File: src/rtl/cfg_frame_receiver.sv
`default_nettype none
`timescale 1ns/1ps
// ============================================================================
//  Module      : cfg_frame_receiver
//  Description : Assembles a SYNC-framed, checksummed configuration word of
//                NUM_BYTES bytes from a UART byte stream. The word is committed
//                to registered outputs only on a valid frame, then held in a
//                fixed-length update window for the downstream heart model.
//  Revision    : 1.0 - initial release
// ============================================================================
module cfg_frame_receiver #(
   parameter int unsigned NUM_BYTES      = 4,
   parameter logic [31:0] DEFAULT_CFG    = 32'h0032_8384,
   parameter logic [31:0] PULSE_MASK     = 32'hC000_0000,
   parameter logic [7:0]  SYNC_BYTE      = 8'hA5,
   parameter int unsigned HOLD_CYCLES    = 33334,
   parameter int unsigned TIMEOUT_CYCLES = 500000
) (
   input  logic                   clk,
   input  logic                   rst_n,
   input  logic [7:0]             rx_data,
   input  logic                   rx_valid,
   output logic [8*NUM_BYTES-1:0] cfg,
   output logic                   cfg_update,
   output logic                   err_csum,
   output logic                   err_timeout,
   output logic [7:0]             frame_cnt,
   output logic                   busy
);

   localparam int unsigned CFG_W  = 8 * NUM_BYTES;
   localparam int unsigned IDX_W  = (NUM_BYTES > 1) ? $clog2(NUM_BYTES) : 1;
   localparam int unsigned HOLD_W = (HOLD_CYCLES > 1) ? $clog2(HOLD_CYCLES) : 1;
   localparam int unsigned IDLE_W = $clog2(TIMEOUT_CYCLES + 1);

   // Configuration constants resized to the payload width (truncate or zero-extend)
   localparam logic [CFG_W-1:0]  DEF_CFG   = CFG_W'(DEFAULT_CFG);
   localparam logic [CFG_W-1:0]  MASK      = CFG_W'(PULSE_MASK);
   localparam logic [IDX_W-1:0]  LAST_IDX  = IDX_W'(NUM_BYTES - 1);
   localparam logic [HOLD_W-1:0] HOLD_LAST = HOLD_W'(HOLD_CYCLES - 1);
   localparam logic [IDLE_W-1:0] IDLE_LAST = IDLE_W'(TIMEOUT_CYCLES - 1);

   localparam logic [2:0] S_SYNC = 3'd0;
   localparam logic [2:0] S_PAY  = 3'd1;
   localparam logic [2:0] S_CSUM = 3'd2;
   localparam logic [2:0] S_EVAL = 3'd3;
   localparam logic [2:0] S_HOLD = 3'd4;

   logic [2:0]       state_q,       state_d;
   logic [IDX_W-1:0] idx_q,         idx_d;
   logic [7:0]       sum_q,         sum_d;
   logic [IDLE_W-1:0] idle_q,       idle_d;
   logic [HOLD_W-1:0] hold_q,       hold_d;
   logic [CFG_W-1:0] shadow_q,      shadow_d;
   logic [CFG_W-1:0] cfg_q,         cfg_d;
   logic             cfg_update_q,  cfg_update_d;
   logic             err_csum_q,    err_csum_d;
   logic             err_timeout_q, err_timeout_d;
   logic [7:0]       frame_cnt_q,   frame_cnt_d;
   logic             busy_q,        busy_d;

   // Inter-byte gap has reached its limit on this clock (no byte arriving now)
   logic idle_expired;
   assign idle_expired = (idle_q == IDLE_LAST) && !rx_valid;

   // State and datapath registers; every output is registered for the VHM
   always_ff @(posedge clk or negedge rst_n) begin
      if (!rst_n) begin
         state_q       <= S_SYNC;
         idx_q         <= '0;
         sum_q         <= '0;
         idle_q        <= '0;
         hold_q        <= '0;
         shadow_q      <= DEF_CFG;
         cfg_q         <= DEF_CFG & ~MASK;
         cfg_update_q  <= 1'b0;
         err_csum_q    <= 1'b0;
         err_timeout_q <= 1'b0;
         frame_cnt_q   <= 8'd0;
         busy_q        <= 1'b0;
      end else begin
         state_q       <= state_d;
         idx_q         <= idx_d;
         sum_q         <= sum_d;
         idle_q        <= idle_d;
         hold_q        <= hold_d;
         shadow_q      <= shadow_d;
         cfg_q         <= cfg_d;
         cfg_update_q  <= cfg_update_d;
         err_csum_q    <= err_csum_d;
         err_timeout_q <= err_timeout_d;
         frame_cnt_q   <= frame_cnt_d;
         busy_q        <= busy_d;
      end
   end

   // Next-state selection for the frame parser
   always_comb begin
      state_d = state_q;
      case (state_q)
         S_SYNC: begin
            if (rx_valid && (rx_data == SYNC_BYTE)) state_d = S_PAY;
         end
         S_PAY: begin
            // A SYNC_BYTE value here is ordinary payload; no mid-frame resync
            if (rx_valid) begin
               if (idx_q == LAST_IDX) state_d = S_CSUM;
            end else if (idle_expired) begin
               state_d = S_SYNC;
            end
         end
         S_CSUM: begin
            if (rx_valid)          state_d = S_EVAL;
            else if (idle_expired) state_d = S_SYNC;
         end
         S_EVAL: begin
            state_d = (sum_q == 8'd0) ? S_HOLD : S_SYNC;
         end
         S_HOLD: begin
            if (hold_q == HOLD_LAST) state_d = S_SYNC;
         end
         default: state_d = S_SYNC;
      endcase
   end

   // Datapath updates and registered-output next values per state
   always_comb begin
      idx_d         = idx_q;
      sum_d         = sum_q;
      idle_d        = idle_q;
      hold_d        = hold_q;
      shadow_d      = shadow_q;
      cfg_d         = cfg_q;
      cfg_update_d  = cfg_update_q;
      err_csum_d    = 1'b0;
      err_timeout_d = 1'b0;
      frame_cnt_d   = frame_cnt_q;
      busy_d        = (state_d != S_SYNC);
      case (state_q)
         S_SYNC: begin
            if (rx_valid && (rx_data == SYNC_BYTE)) begin
               idx_d  = '0;
               sum_d  = 8'd0;
               idle_d = '0;
            end
         end
         S_PAY: begin
            if (rx_valid) begin
               for (int i = 0; i < int'(NUM_BYTES); i++) begin
                  if (idx_q == IDX_W'(i)) shadow_d[8*i +: 8] = rx_data;
               end
               sum_d  = sum_q + rx_data;
               idx_d  = idx_q + IDX_W'(1);
               idle_d = '0;
            end else if (idle_expired) begin
               err_timeout_d = 1'b1;
            end else begin
               idle_d = idle_q + IDLE_W'(1);
            end
         end
         S_CSUM: begin
            if (rx_valid) begin
               sum_d  = sum_q + rx_data;
               idle_d = '0;
            end else if (idle_expired) begin
               err_timeout_d = 1'b1;
            end else begin
               idle_d = idle_q + IDLE_W'(1);
            end
         end
         S_EVAL: begin
            if (sum_q == 8'd0) begin
               cfg_d        = shadow_q;
               cfg_update_d = 1'b1;
               hold_d       = '0;
               frame_cnt_d  = frame_cnt_q + 8'd1;
            end else begin
               err_csum_d = 1'b1;
            end
         end
         S_HOLD: begin
            // Pulse-type bits exist only inside the update window
            if (hold_q == HOLD_LAST) begin
               cfg_update_d = 1'b0;
               cfg_d        = cfg_q & ~MASK;
            end else begin
               hold_d = hold_q + HOLD_W'(1);
            end
         end
         default: ;
      endcase
   end

   assign cfg         = cfg_q;
   assign cfg_update  = cfg_update_q;
   assign err_csum    = err_csum_q;
   assign err_timeout = err_timeout_q;
   assign frame_cnt   = frame_cnt_q;
   assign busy        = busy_q;

endmodule
`default_nettype wire

File: config.mk
export PLATFORM = asap7
export DESIGN_NAME = cfg_frame_receiver
export DESIGN_NICKNAME = d
export VERILOG_FILES = /design/src/rtl/cfg_frame_receiver.sv
export SDC_FILE = /design/constraint.sdc
export NUM_CORES = 1
export LEC_CHECK = 0
export ABC_AREA = 0
export BUFFER_PORTS_ARGS = -buffer_cell BUFx4_ASAP7_75t_R
export CELL_PAD_IN_SITES_DETAIL_PLACEMENT = 0
export CELL_PAD_IN_SITES_GLOBAL_PLACEMENT = 2
export CORE_MARGIN = 1
export CORE_UTILIZATION = 45
export CORNER = BC
export CTS_BUF_LIST = BUFx8_ASAP7_75t_R
export CTS_CLUSTER_DIAMETER = 10
export DETAILED_ROUTE_END_ITERATION = 7
export PLACE_DENSITY = 0.85
export SYNTH_ARGS = -nofsm -noshare
export SYNTH_HDL_FRONTEND = slang
export SYNTH_SLANG_ARGS = --single-unit
File: constraint.sdc
# times in ps, capacitances in fF
create_clock -name clk -period 650 [get_ports clk]
set_input_delay 32.5 -clock clk [delete_from_list [all_inputs] [get_ports clk]]
set_output_delay 32.5 -clock clk [all_outputs]
set_load 1 [all_outputs]
==> results.tsv, run 1 <==
metric	value	unit
outcome	completed	
ANT nets after route	0	
Critical Path AT	318	ps
Final Critical Period	285	ps
Cell Area, Synth	91.4	sq um
maximum clock rate	3.50	GHz
dpl hpwl	1130	um
Critical Path End Type	flip-flop	
largest net degree at the start of global routing	71	
Logic pwr share	0.371	
Final Instance Count excl. Fillers	892	
TritonCTS clock tree	done	
Critical Path Start	state_q[2]	
Synth area leader	DFFASRHQNx1	
Reg power frac	0.396	
CP max FO	63	
HP Class	input pin to asynchronous set/reset pin	
RSZ-0062 raised after global routing	no	
final core utilization	0.538	
Port Buf Inserts	54	
Worst Path Class, Setup	flip-flop to flip-flop	
Placer Congestion	0.576	
share of cells above drive strength 1	0.264	
Final Max Slew Viols	0	
Final Cycle Share	0.439	
Die Ht	16.3	um
most frequent cells in the layout	DFFASRHQNx1, TIEHIx1, INVx1	
distinct cell type count after synthesis	41	
synthesis-to-layout area growth	17.3	%
Clock Sinks	124	
Area contributors post-synth	DFFASRHQNx1, OA21x2, NAND2x1	
CP required	683	ps
vias in the first global route	5606	
global route total overflow	0	
Setup TNS	0	ps
post-synthesis sequential area ratio	0.514	
die area	264	sq um
nets	789	
Synth warnings	1	
Async SR Flop Fraction	1.00	
WL final	1670	um
Mean Syn Cell Area	0.150	sq um
placed cell count	860	
NetSw	0.000376	W
CP max stage cell	DFFASRHQNx1	
hold_buf cts	0	
ys flop type	DFFASRHQNx1	
FF-to-FF Start	state_q[2]	
cell count after synthesis	611	
drt via density	6.73	
maxcap violations	0	
Worst setup SP type	flip-flop	
Final Skew	3.43	ps
effective utilization at floorplan	0.459	
post-CTS setup buffer count	0	
Pleak	51.7	nW
die width	16.3	um
worst slew pin tran	257	ps
fill count	1040	
I/O pins	55	
first-pass GRT wire length	2760	um
worst path cell trace	INVx1 -> OR3x1 -> NOR2x2 -> NAND2x1 -> OA21x2	
VDD IR max	2.50	mV
delay of the slowest critical-path stage	65	ps
clk buf depth	2	
Clock Tree Root	BUFx8	
Seq cells post-synth	124	
Num CTS Buffers	17	
Internal	0.000725	W
final setup fails	0	
core footprint	199	sq um
Switching Fraction	0.341	
DRC	0	
Clk pwr share	0.233	
Worst-Skew Late Latency	47	ps
endpoints failing hold	0	
CTS-repair resized insts	0	
H-tree depth	4	
via count	6007	
Yosys top cell area share	0.514	
Rel. slew slack	0.196	
Core Rows	52	
# diodes	0	
global-route usage over all layers	0.0799	
Clock Pin Slew Worst Setup and Hold Paths	12	ps
1st-pass router iterations	3	
Wirelength per Cell	1.87	um
DR iter-0 viols	226	
PwrDens	10300	mW/mm^2
## logic make-up (layout without fill, tap and decap cells)
kind of cell,after synthesis,after routing,share of synthesized area
adder cells (fa/ha/maj),6,6,0.0110
AO/OA/AOI/OAI,153,153,0.182
buffers and inverters,111,165,0.0649
AND/OR/NAND/NOR,205,205,0.209
other,1,124,0.000478
XOR/XNOR,11,11,0.0195
flip-flops,124,124,0.514
## worst max-delay path, delay by kind of cell, from the launching register on
kind / cells / cell delay, ps
DFF: 1 / 65
buffers and inverters: 1 / 25
AOI/OAI and AO/OA: 1 / 20
and+or+nand+nor: 3 / 107
## cell type report
cell class,instances,area [sq um],share of cell area
Tap cell,104,3.03,0.0283
Inverter,78,3.41,0.0318
Timing Repair Buffer,55,5.60,0.0522
Tie cell,124,5.42,0.0506
Multi-Input combinational cell,375,38.5,0.359
Sequential cell,124,47.0,0.438
Clock inverter,13,0.904,0.00843
Clock buffer,19,3.32,0.0310
## synthesized netlist by cell type, types with 12 or more instances
master,instances
DFFASRHQNx1,124
OAI21x1,26
OR3x1,24
AND2x2,16
AND3x1,20
OA21x2,65
INVx1,78
BUFx2,29
AND4x1,13
NOR2x1,16
NAND2x1,75
AO21x1,29
OR4x1,12
## metal layers
metal	vias up	wire length (um)	track usage
M1	2254	-	-
M3	265	831	0.154
M6	0	0	0
M2	3447	685	0.195
M4	41	114	0.0217
M7	-	0	0
M5	0	40	0.0226
## power by group through the flow
stage	clock network (W)	registers, W	logic (W)
final	0.000256	0.000436	0.000408
after CTS	0.000260	0.000437	0.000410
after floorplan	0	0.000428	0.000327
after global placement	0	0.000441	0.000406
after detailed placement	0	0.000442	0.000408
after global routing	0.000268	0.000442	0.000430
## per-stage QoR
step	instance area [sq um]	power [W]	setup WS [ps]	hold slack [ps]
floorplan	96.8	0.000755	399	6.71
global placement	103	0.000847	387	38.7
detailed placement	103	0.000850	385	38.9
CTS	107	0.00111	380	9.19
global route	107	0.00114	358	6.59
finish	107	0.00110	365	7.55
## flip-flops by register name, summed over array words and instances (netlist names)
name,cells
cfg,32
idle_q,19
shadow_q,32
hold_q,16
err_timeout,1
busy,1
state_q,3
idx_q,2
cfg_update,1
err_csum,1
sum_q,8
frame_cnt,8
## path summary, 6_finish.rpt
path                                      to  slack [ps]  cells after the start
worst max-delay path                 cfg[20]         365                      5
worst min-delay path                  cfg[5]           8                      1
worst max register to register       cfg[20]         365                      5
worst min register to register       cfg[31]          38                      1
max in group asynchronous       shadow_q[20]         499                      2
min in group clk                shadow_q[17]          11                      2
Power figures use the tool's default switching activity.
==> run 2, diff against run 1 <==
--- a/config.mk
+++ b/config.mk
@@ -10,12 +10,12 @@
 export CELL_PAD_IN_SITES_DETAIL_PLACEMENT = 0
 export CELL_PAD_IN_SITES_GLOBAL_PLACEMENT = 2
 export CORE_MARGIN = 1
-export CORE_UTILIZATION = 45
+export CORE_UTILIZATION = 43
 export CORNER = BC
 export CTS_BUF_LIST = BUFx8_ASAP7_75t_R
 export CTS_CLUSTER_DIAMETER = 10
 export DETAILED_ROUTE_END_ITERATION = 7
-export PLACE_DENSITY = 0.85
+export PLACE_DENSITY = 0.81
 export SYNTH_ARGS = -nofsm -noshare
 export SYNTH_HDL_FRONTEND = slang
 export SYNTH_SLANG_ARGS = --single-unit
==> constraint.sdc (replaced) <==
# times in ps, capacitances in fF
create_clock -name clk -period 280 [get_ports clk]
set_input_delay 14 -clock clk [delete_from_list [all_inputs] [get_ports clk]]
set_output_delay 14 -clock clk [all_outputs]
set_load 1 [all_outputs]
==> run 2 against run 1 <==
Compared with the run above:
- first-iteration DRC count fell by 4.9%
- clock power increased by 130%
- power up 130%
- sequential power grew 130%
- via count increased by 4.1%
- critical endpoint is now idle_q[17]
- largest power group unchanged
==> results.tsv, run 2 (synthesis results as in run 1) <==
metric	value	unit
worst slew pin tran	173	ps
CP required	314	ps
NetSw	0.000887	W
CP max FO	9	
Wirelength per Cell	1.88	um
clk buf depth	2	
Internal	0.00169	W
most frequent cells in the layout	DFFASRHQNx1, TIEHIx1, INVx1	
H-tree depth	4	
HP Class	input pin to asynchronous set/reset pin	
pre-CTS setup slack	20.2	ps
fill count	1142	
dpl hpwl	1190	um
Final Max Slew Viols	0	
FF-to-FF Start	idle_q[3]	
Die Ht	16.6	um
share of cells above drive strength 1	0.287	
Switching Fraction	0.344	
maximum clock rate	3.78	GHz
Clock Pin Slew Worst Setup and Hold Paths	13	ps
TritonCTS clock tree	done	
global-route usage over all layers	0.0777	
Pleak	54.2	nW
die area	275	sq um
Port Buf Inserts	54	
Final Critical Period	265	ps
1st-pass router iterations	4	
# diodes	0	
Worst Path Class, Setup	flip-flop to flip-flop	
core footprint	208	sq um
DR iter-0 viols	215	
final setup fails	0	
global route total overflow	0	
Clock Sinks	124	
RSZ-0062 raised after global routing	no	
endpoints failing hold	0	
Worst setup SP type	flip-flop	
Num CTS Buffers	17	
first-pass GRT wire length	2810	um
largest net degree at the start of global routing	83	
post-CTS setup buffer count	0	
via count	6255	
Worst-Skew Late Latency	49	ps
synthesis-to-layout area growth	19.7	%
worst r2r path cells	6	
effective utilization at floorplan	0.440	
outcome	completed	
PwrDens	23600	mW/mm^2
Critical Path AT	298	ps
nets	815	
Core Rows	53	
VDD IR max	6.21	mV
Rel. slew slack	0.459	
maxcap violations	0	
WL final	1730	um
die width	16.6	um
DRC	0	
Clk pwr share	0.226	
Final Skew	3.92	ps
Critical Path End Type	flip-flop	
final core utilization	0.527	
Reg power frac	0.388	
fin worst setup slack	15.5	ps
drt via density	6.80	
Clock Tree Root	BUFx8	
Logic pwr share	0.386	
ANT nets after route	0	
vias in the first global route	5736	
Critical Path Start	idle_q[3]	
Final Cycle Share	0.945	
I/O pins	55	
Setup TNS	0	ps
Placer Congestion	0.564	
## run 2: through the flow
step,instances,power [W],hold WS [ps],instance area [sq um]
final,920,0.00258,0.719,109
after global routing,920,0.00267,0.734,109
after CTS,920,0.00259,2.00,109
after detailed placement,878,0.00200,39.8,105
after global placement,878,0.00199,39.0,105
after floorplan,734,0.00175,-11.8,96.8
## run 2: worst max-delay path, cell delays in order (launching register included)
cell         delay [ps]
DFFASRHQNx1          50
OR5x1                44
OR3x2                31
OR5x1                53
OR5x1                41
OAI21x1              10
OA211x2              20
## run 2: cell type report
class                   instances  area (sq um)  share of cell area
flip-flops and latches        124          47.0               0.429
multi-input cells             375          38.5               0.352
repair buffers                 81          7.90              0.0722
tie cells                     124          5.42              0.0495
inverters                      78          3.41              0.0312
clock buffers                  18          3.15              0.0288
well taps                     106          3.09              0.0282
clock inverters                14         0.962             0.00879
## run 2: power groups by stage
stage          Combinational (W)  Clock [W]  Sequential [W]
3_5_place_dp            0.000988          0         0.00101
5_1_grt                  0.00104   0.000612         0.00101
2_1_floorplan           0.000759          0        0.000993
3_3_place_gp            0.000982          0         0.00101
6_report                0.000994   0.000583         0.00100
4_1_cts                 0.000998   0.000591         0.00100
## run 2: worst paths after layout
check                                to  slack [ps]
max reg2reg                  idle_q[17]          15
min in group clk           shadow_q[17]           3
min reg2reg                     cfg[30]          37
max                          idle_q[17]          15
min                              cfg[4]         0.7
max in group asynchronous       cfg[23]         178
## run 2: layer usage
layer,GRT usage,routed length [um],part of all wire
M7,0,0,0
M6,0,0,0
M5,0.0191,39,0.023
M4,0.0229,119,0.069
M3,0.150,859,0.50
M2,0.190,713,0.41
## run 2: what timing repair did
| item | 4_1_cts | 5_1_grt |
|---|---|---|
| endpoints found under the hold margin | 37 | 0 |
| hold buffers | 10 | 0 |
| gates resized for setup | 0 | 0 |
| setup endpoints to repair | 0 | 0 |
==> run 3, diff against run 2 <==
--- a/config.mk
+++ b/config.mk
@@ -10,12 +10,12 @@
 export CELL_PAD_IN_SITES_DETAIL_PLACEMENT = 0
 export CELL_PAD_IN_SITES_GLOBAL_PLACEMENT = 2
 export CORE_MARGIN = 1
-export CORE_UTILIZATION = 43
+export CORE_UTILIZATION = 45
 export CORNER = BC
 export CTS_BUF_LIST = BUFx8_ASAP7_75t_R
 export CTS_CLUSTER_DIAMETER = 10
 export DETAILED_ROUTE_END_ITERATION = 7
-export PLACE_DENSITY = 0.81
+export PLACE_DENSITY = 0.85
 export SYNTH_ARGS = -nofsm -noshare
 export SYNTH_HDL_FRONTEND = slang
 export SYNTH_SLANG_ARGS = --single-unit
==> constraint.sdc (replaced) <==
# times in ps, capacitances in fF
create_clock -name clk -period 310 [get_ports clk]
set_input_delay 15.5 -clock clk [delete_from_list [all_inputs] [get_ports clk]]
set_output_delay 15.5 -clock clk [all_outputs]
set_load 1 [all_outputs]
==> run 3 against run 2 <==
Compared with the run above:
- final cell count decreased by 1.8%
- register-to-register slack improved by 23 ps
- clock-buffer cell count decreased by 1
- fmax decreased by 2.7%
- non-clock buffer count decreased by 14
- first-iteration DRC count decreased by 37%
- clock skew decreased by 0.92 ps
- sequential power decreased by 8%
- combinational power decreased by 13%
==> results.tsv, run 3 (synthesis results as in run 1) <==
metric	value	unit
final instance area	108	sq um
synthesis-to-layout area growth	18.4	%
Worst-Skew Late Latency	47	ps
M2 WL	654	um
global-route usage over all layers	0.0805	
effective utilization at floorplan	0.459	
Core Rows	52	
Post-DP Area	103	sq um
DRC	0	
Final Critical Period	272	ps
WL M4	122	um
Final Cycle Share	0.877	
I/O pins	55	
die area	264	sq um
CP max FO	9	
drt via density	6.71	
Pleak	52.6	nW
worst r2r path cells	6	
RSZ-0062 raised after global routing	no	
most frequent cells in the layout	DFFASRHQNx1, TIEHIx1, INVx1	
Clock Tree Root	BUFx8	
DR WL M3	862	um
TritonCTS clock tree	done	
maximum clock rate	3.68	GHz
Critical Path AT	304	ps
endpoints failing hold	0	
Placer Congestion	0.564	
PwrDens	21400	mW/mm^2
Critical Path End Type	flip-flop	
Worst Path Class, Setup	flip-flop to flip-flop	
worst slew pin tran	203	ps
R2R Setup Slk	38	ps
nets	801	
FF/Latch Area	47.0	sq um
CP required	342	ps
ANT nets after route	0	
overall power	0.00231	W
post-CTS setup buffer count	0	
pre-CTS setup slack	43.7	ps
fill count	1094	
Multi-input gate area	38.5	sq um
final setup fails	0	
dpl hpwl	1160	um
VDD IR max	5.32	mV
Setup TNS	0	ps
maxcap violations	0	
global route total overflow	0	
clk buf depth	2	
# diodes	0	
Wirelength per Cell	1.87	um
Worst setup SP type	flip-flop	
reg-to-reg endpoint	idle_q[17]	
share of cells above drive strength 1	0.277	
Clock Pin Slew Worst Setup and Hold Paths	12	ps
fin worst setup slack	38.2	ps
Num CTS Buffers	17	
vias in the first global route	5731	
CTS-repair resized insts	0	
HP Class	input pin to asynchronous set/reset pin	
DR iter-0 viols	136	
via count	6058	
first-pass GRT wire length	2790	um
FF-to-FF Start	idle_q[0]	
Port Buf Inserts	54	
die width	16.3	um
Die Ht	16.3	um
WL final	1690	um
outcome	completed	
H-tree depth	4	
Rel. slew slack	0.365	
Clock Sinks	124	
Critical Path Start	idle_q[0]	
Final Skew	3.00	ps
largest net degree at the start of global routing	97	
Final Max Slew Viols	0	
final core utilization	0.543	
core footprint	199	sq um
1st-pass router iterations	4	
run 3: cell types whose count changed in the layout (fill, tap and decap cells not counted):
cell / before / now
INVx3: 4 / 5
INVx5: 2 / 4
BUFx3: 14 / 1
INVx4: 1 / 4
BUFx8: 18 / 17
INVx2: 5 / 1
BUFx2: 10 / 9
INVx1: 80 / 78
run 3: worst max-delay path by stage:
| stage | slack (ps) | to |
|---|---|---|
| after floorplan | 59 | idle_q[17] |
| after global placement | 47 | idle_q[17] |
| after detailed placement | 44 | idle_q[17] |
| after CTS | 40 | idle_q[17] |
| after global routing | 34 | idle_q[17] |
| final | 38 | idle_q[17] |
run 3: critical path, cell delays in order, from the launching register on:
cell and delay, ps:
DFFASRHQNx1 56, OR5x1 41, OR3x2 31, OR5x1 53, OR5x1 42, OAI21x1 10, OA211x2 22
run 3: per-layer routing:
layer,share of wire,track usage,up-vias
M4,0.072,0.0219,53
M5,0.027,0.0246,0
M6,0,0,0
M7,0,0,-
M3,0.51,0.164,257
M2,0.39,0.184,3472
M1,-,-,2276
run 3: repair_timing:
action	4_1_cts	5_1_grt
hold buffers	9	0
hold endpoints to repair	34	0
setup endpoints to repair	0	0
run 3: per-stage QoR:
step	cells	hold WS, ps
after floorplan	734	-10.3
after global placement	863	39.7
after detailed placement	863	39.9
after CTS	903	3.56
after global routing	903	3.41
final	903	4.40
run 3: cell type report:
class / count / share of cell area
clock inverter: 14 / 0.0109
inverter: 78 / 0.0315
tie: 124 / 0.0501
clock buffer: 17 / 0.0275
sequential: 124 / 0.434
timing repair buffer: 67 / 0.0618
multi-input combinational: 375 / 0.356
tap: 104 / 0.0280
run 3: power by group:
| part | switching (W) | leakage (nW) | internal, W | total (W) |
|---|---|---|---|---|
| clock network | 0.000260 | 3.45 | 0.000273 | 0.000533 |
| registers | 0.000153 | 13.4 | 0.000764 | 0.000917 |
| logic | 0.000395 | 35.7 | 0.000469 | 0.000864 |
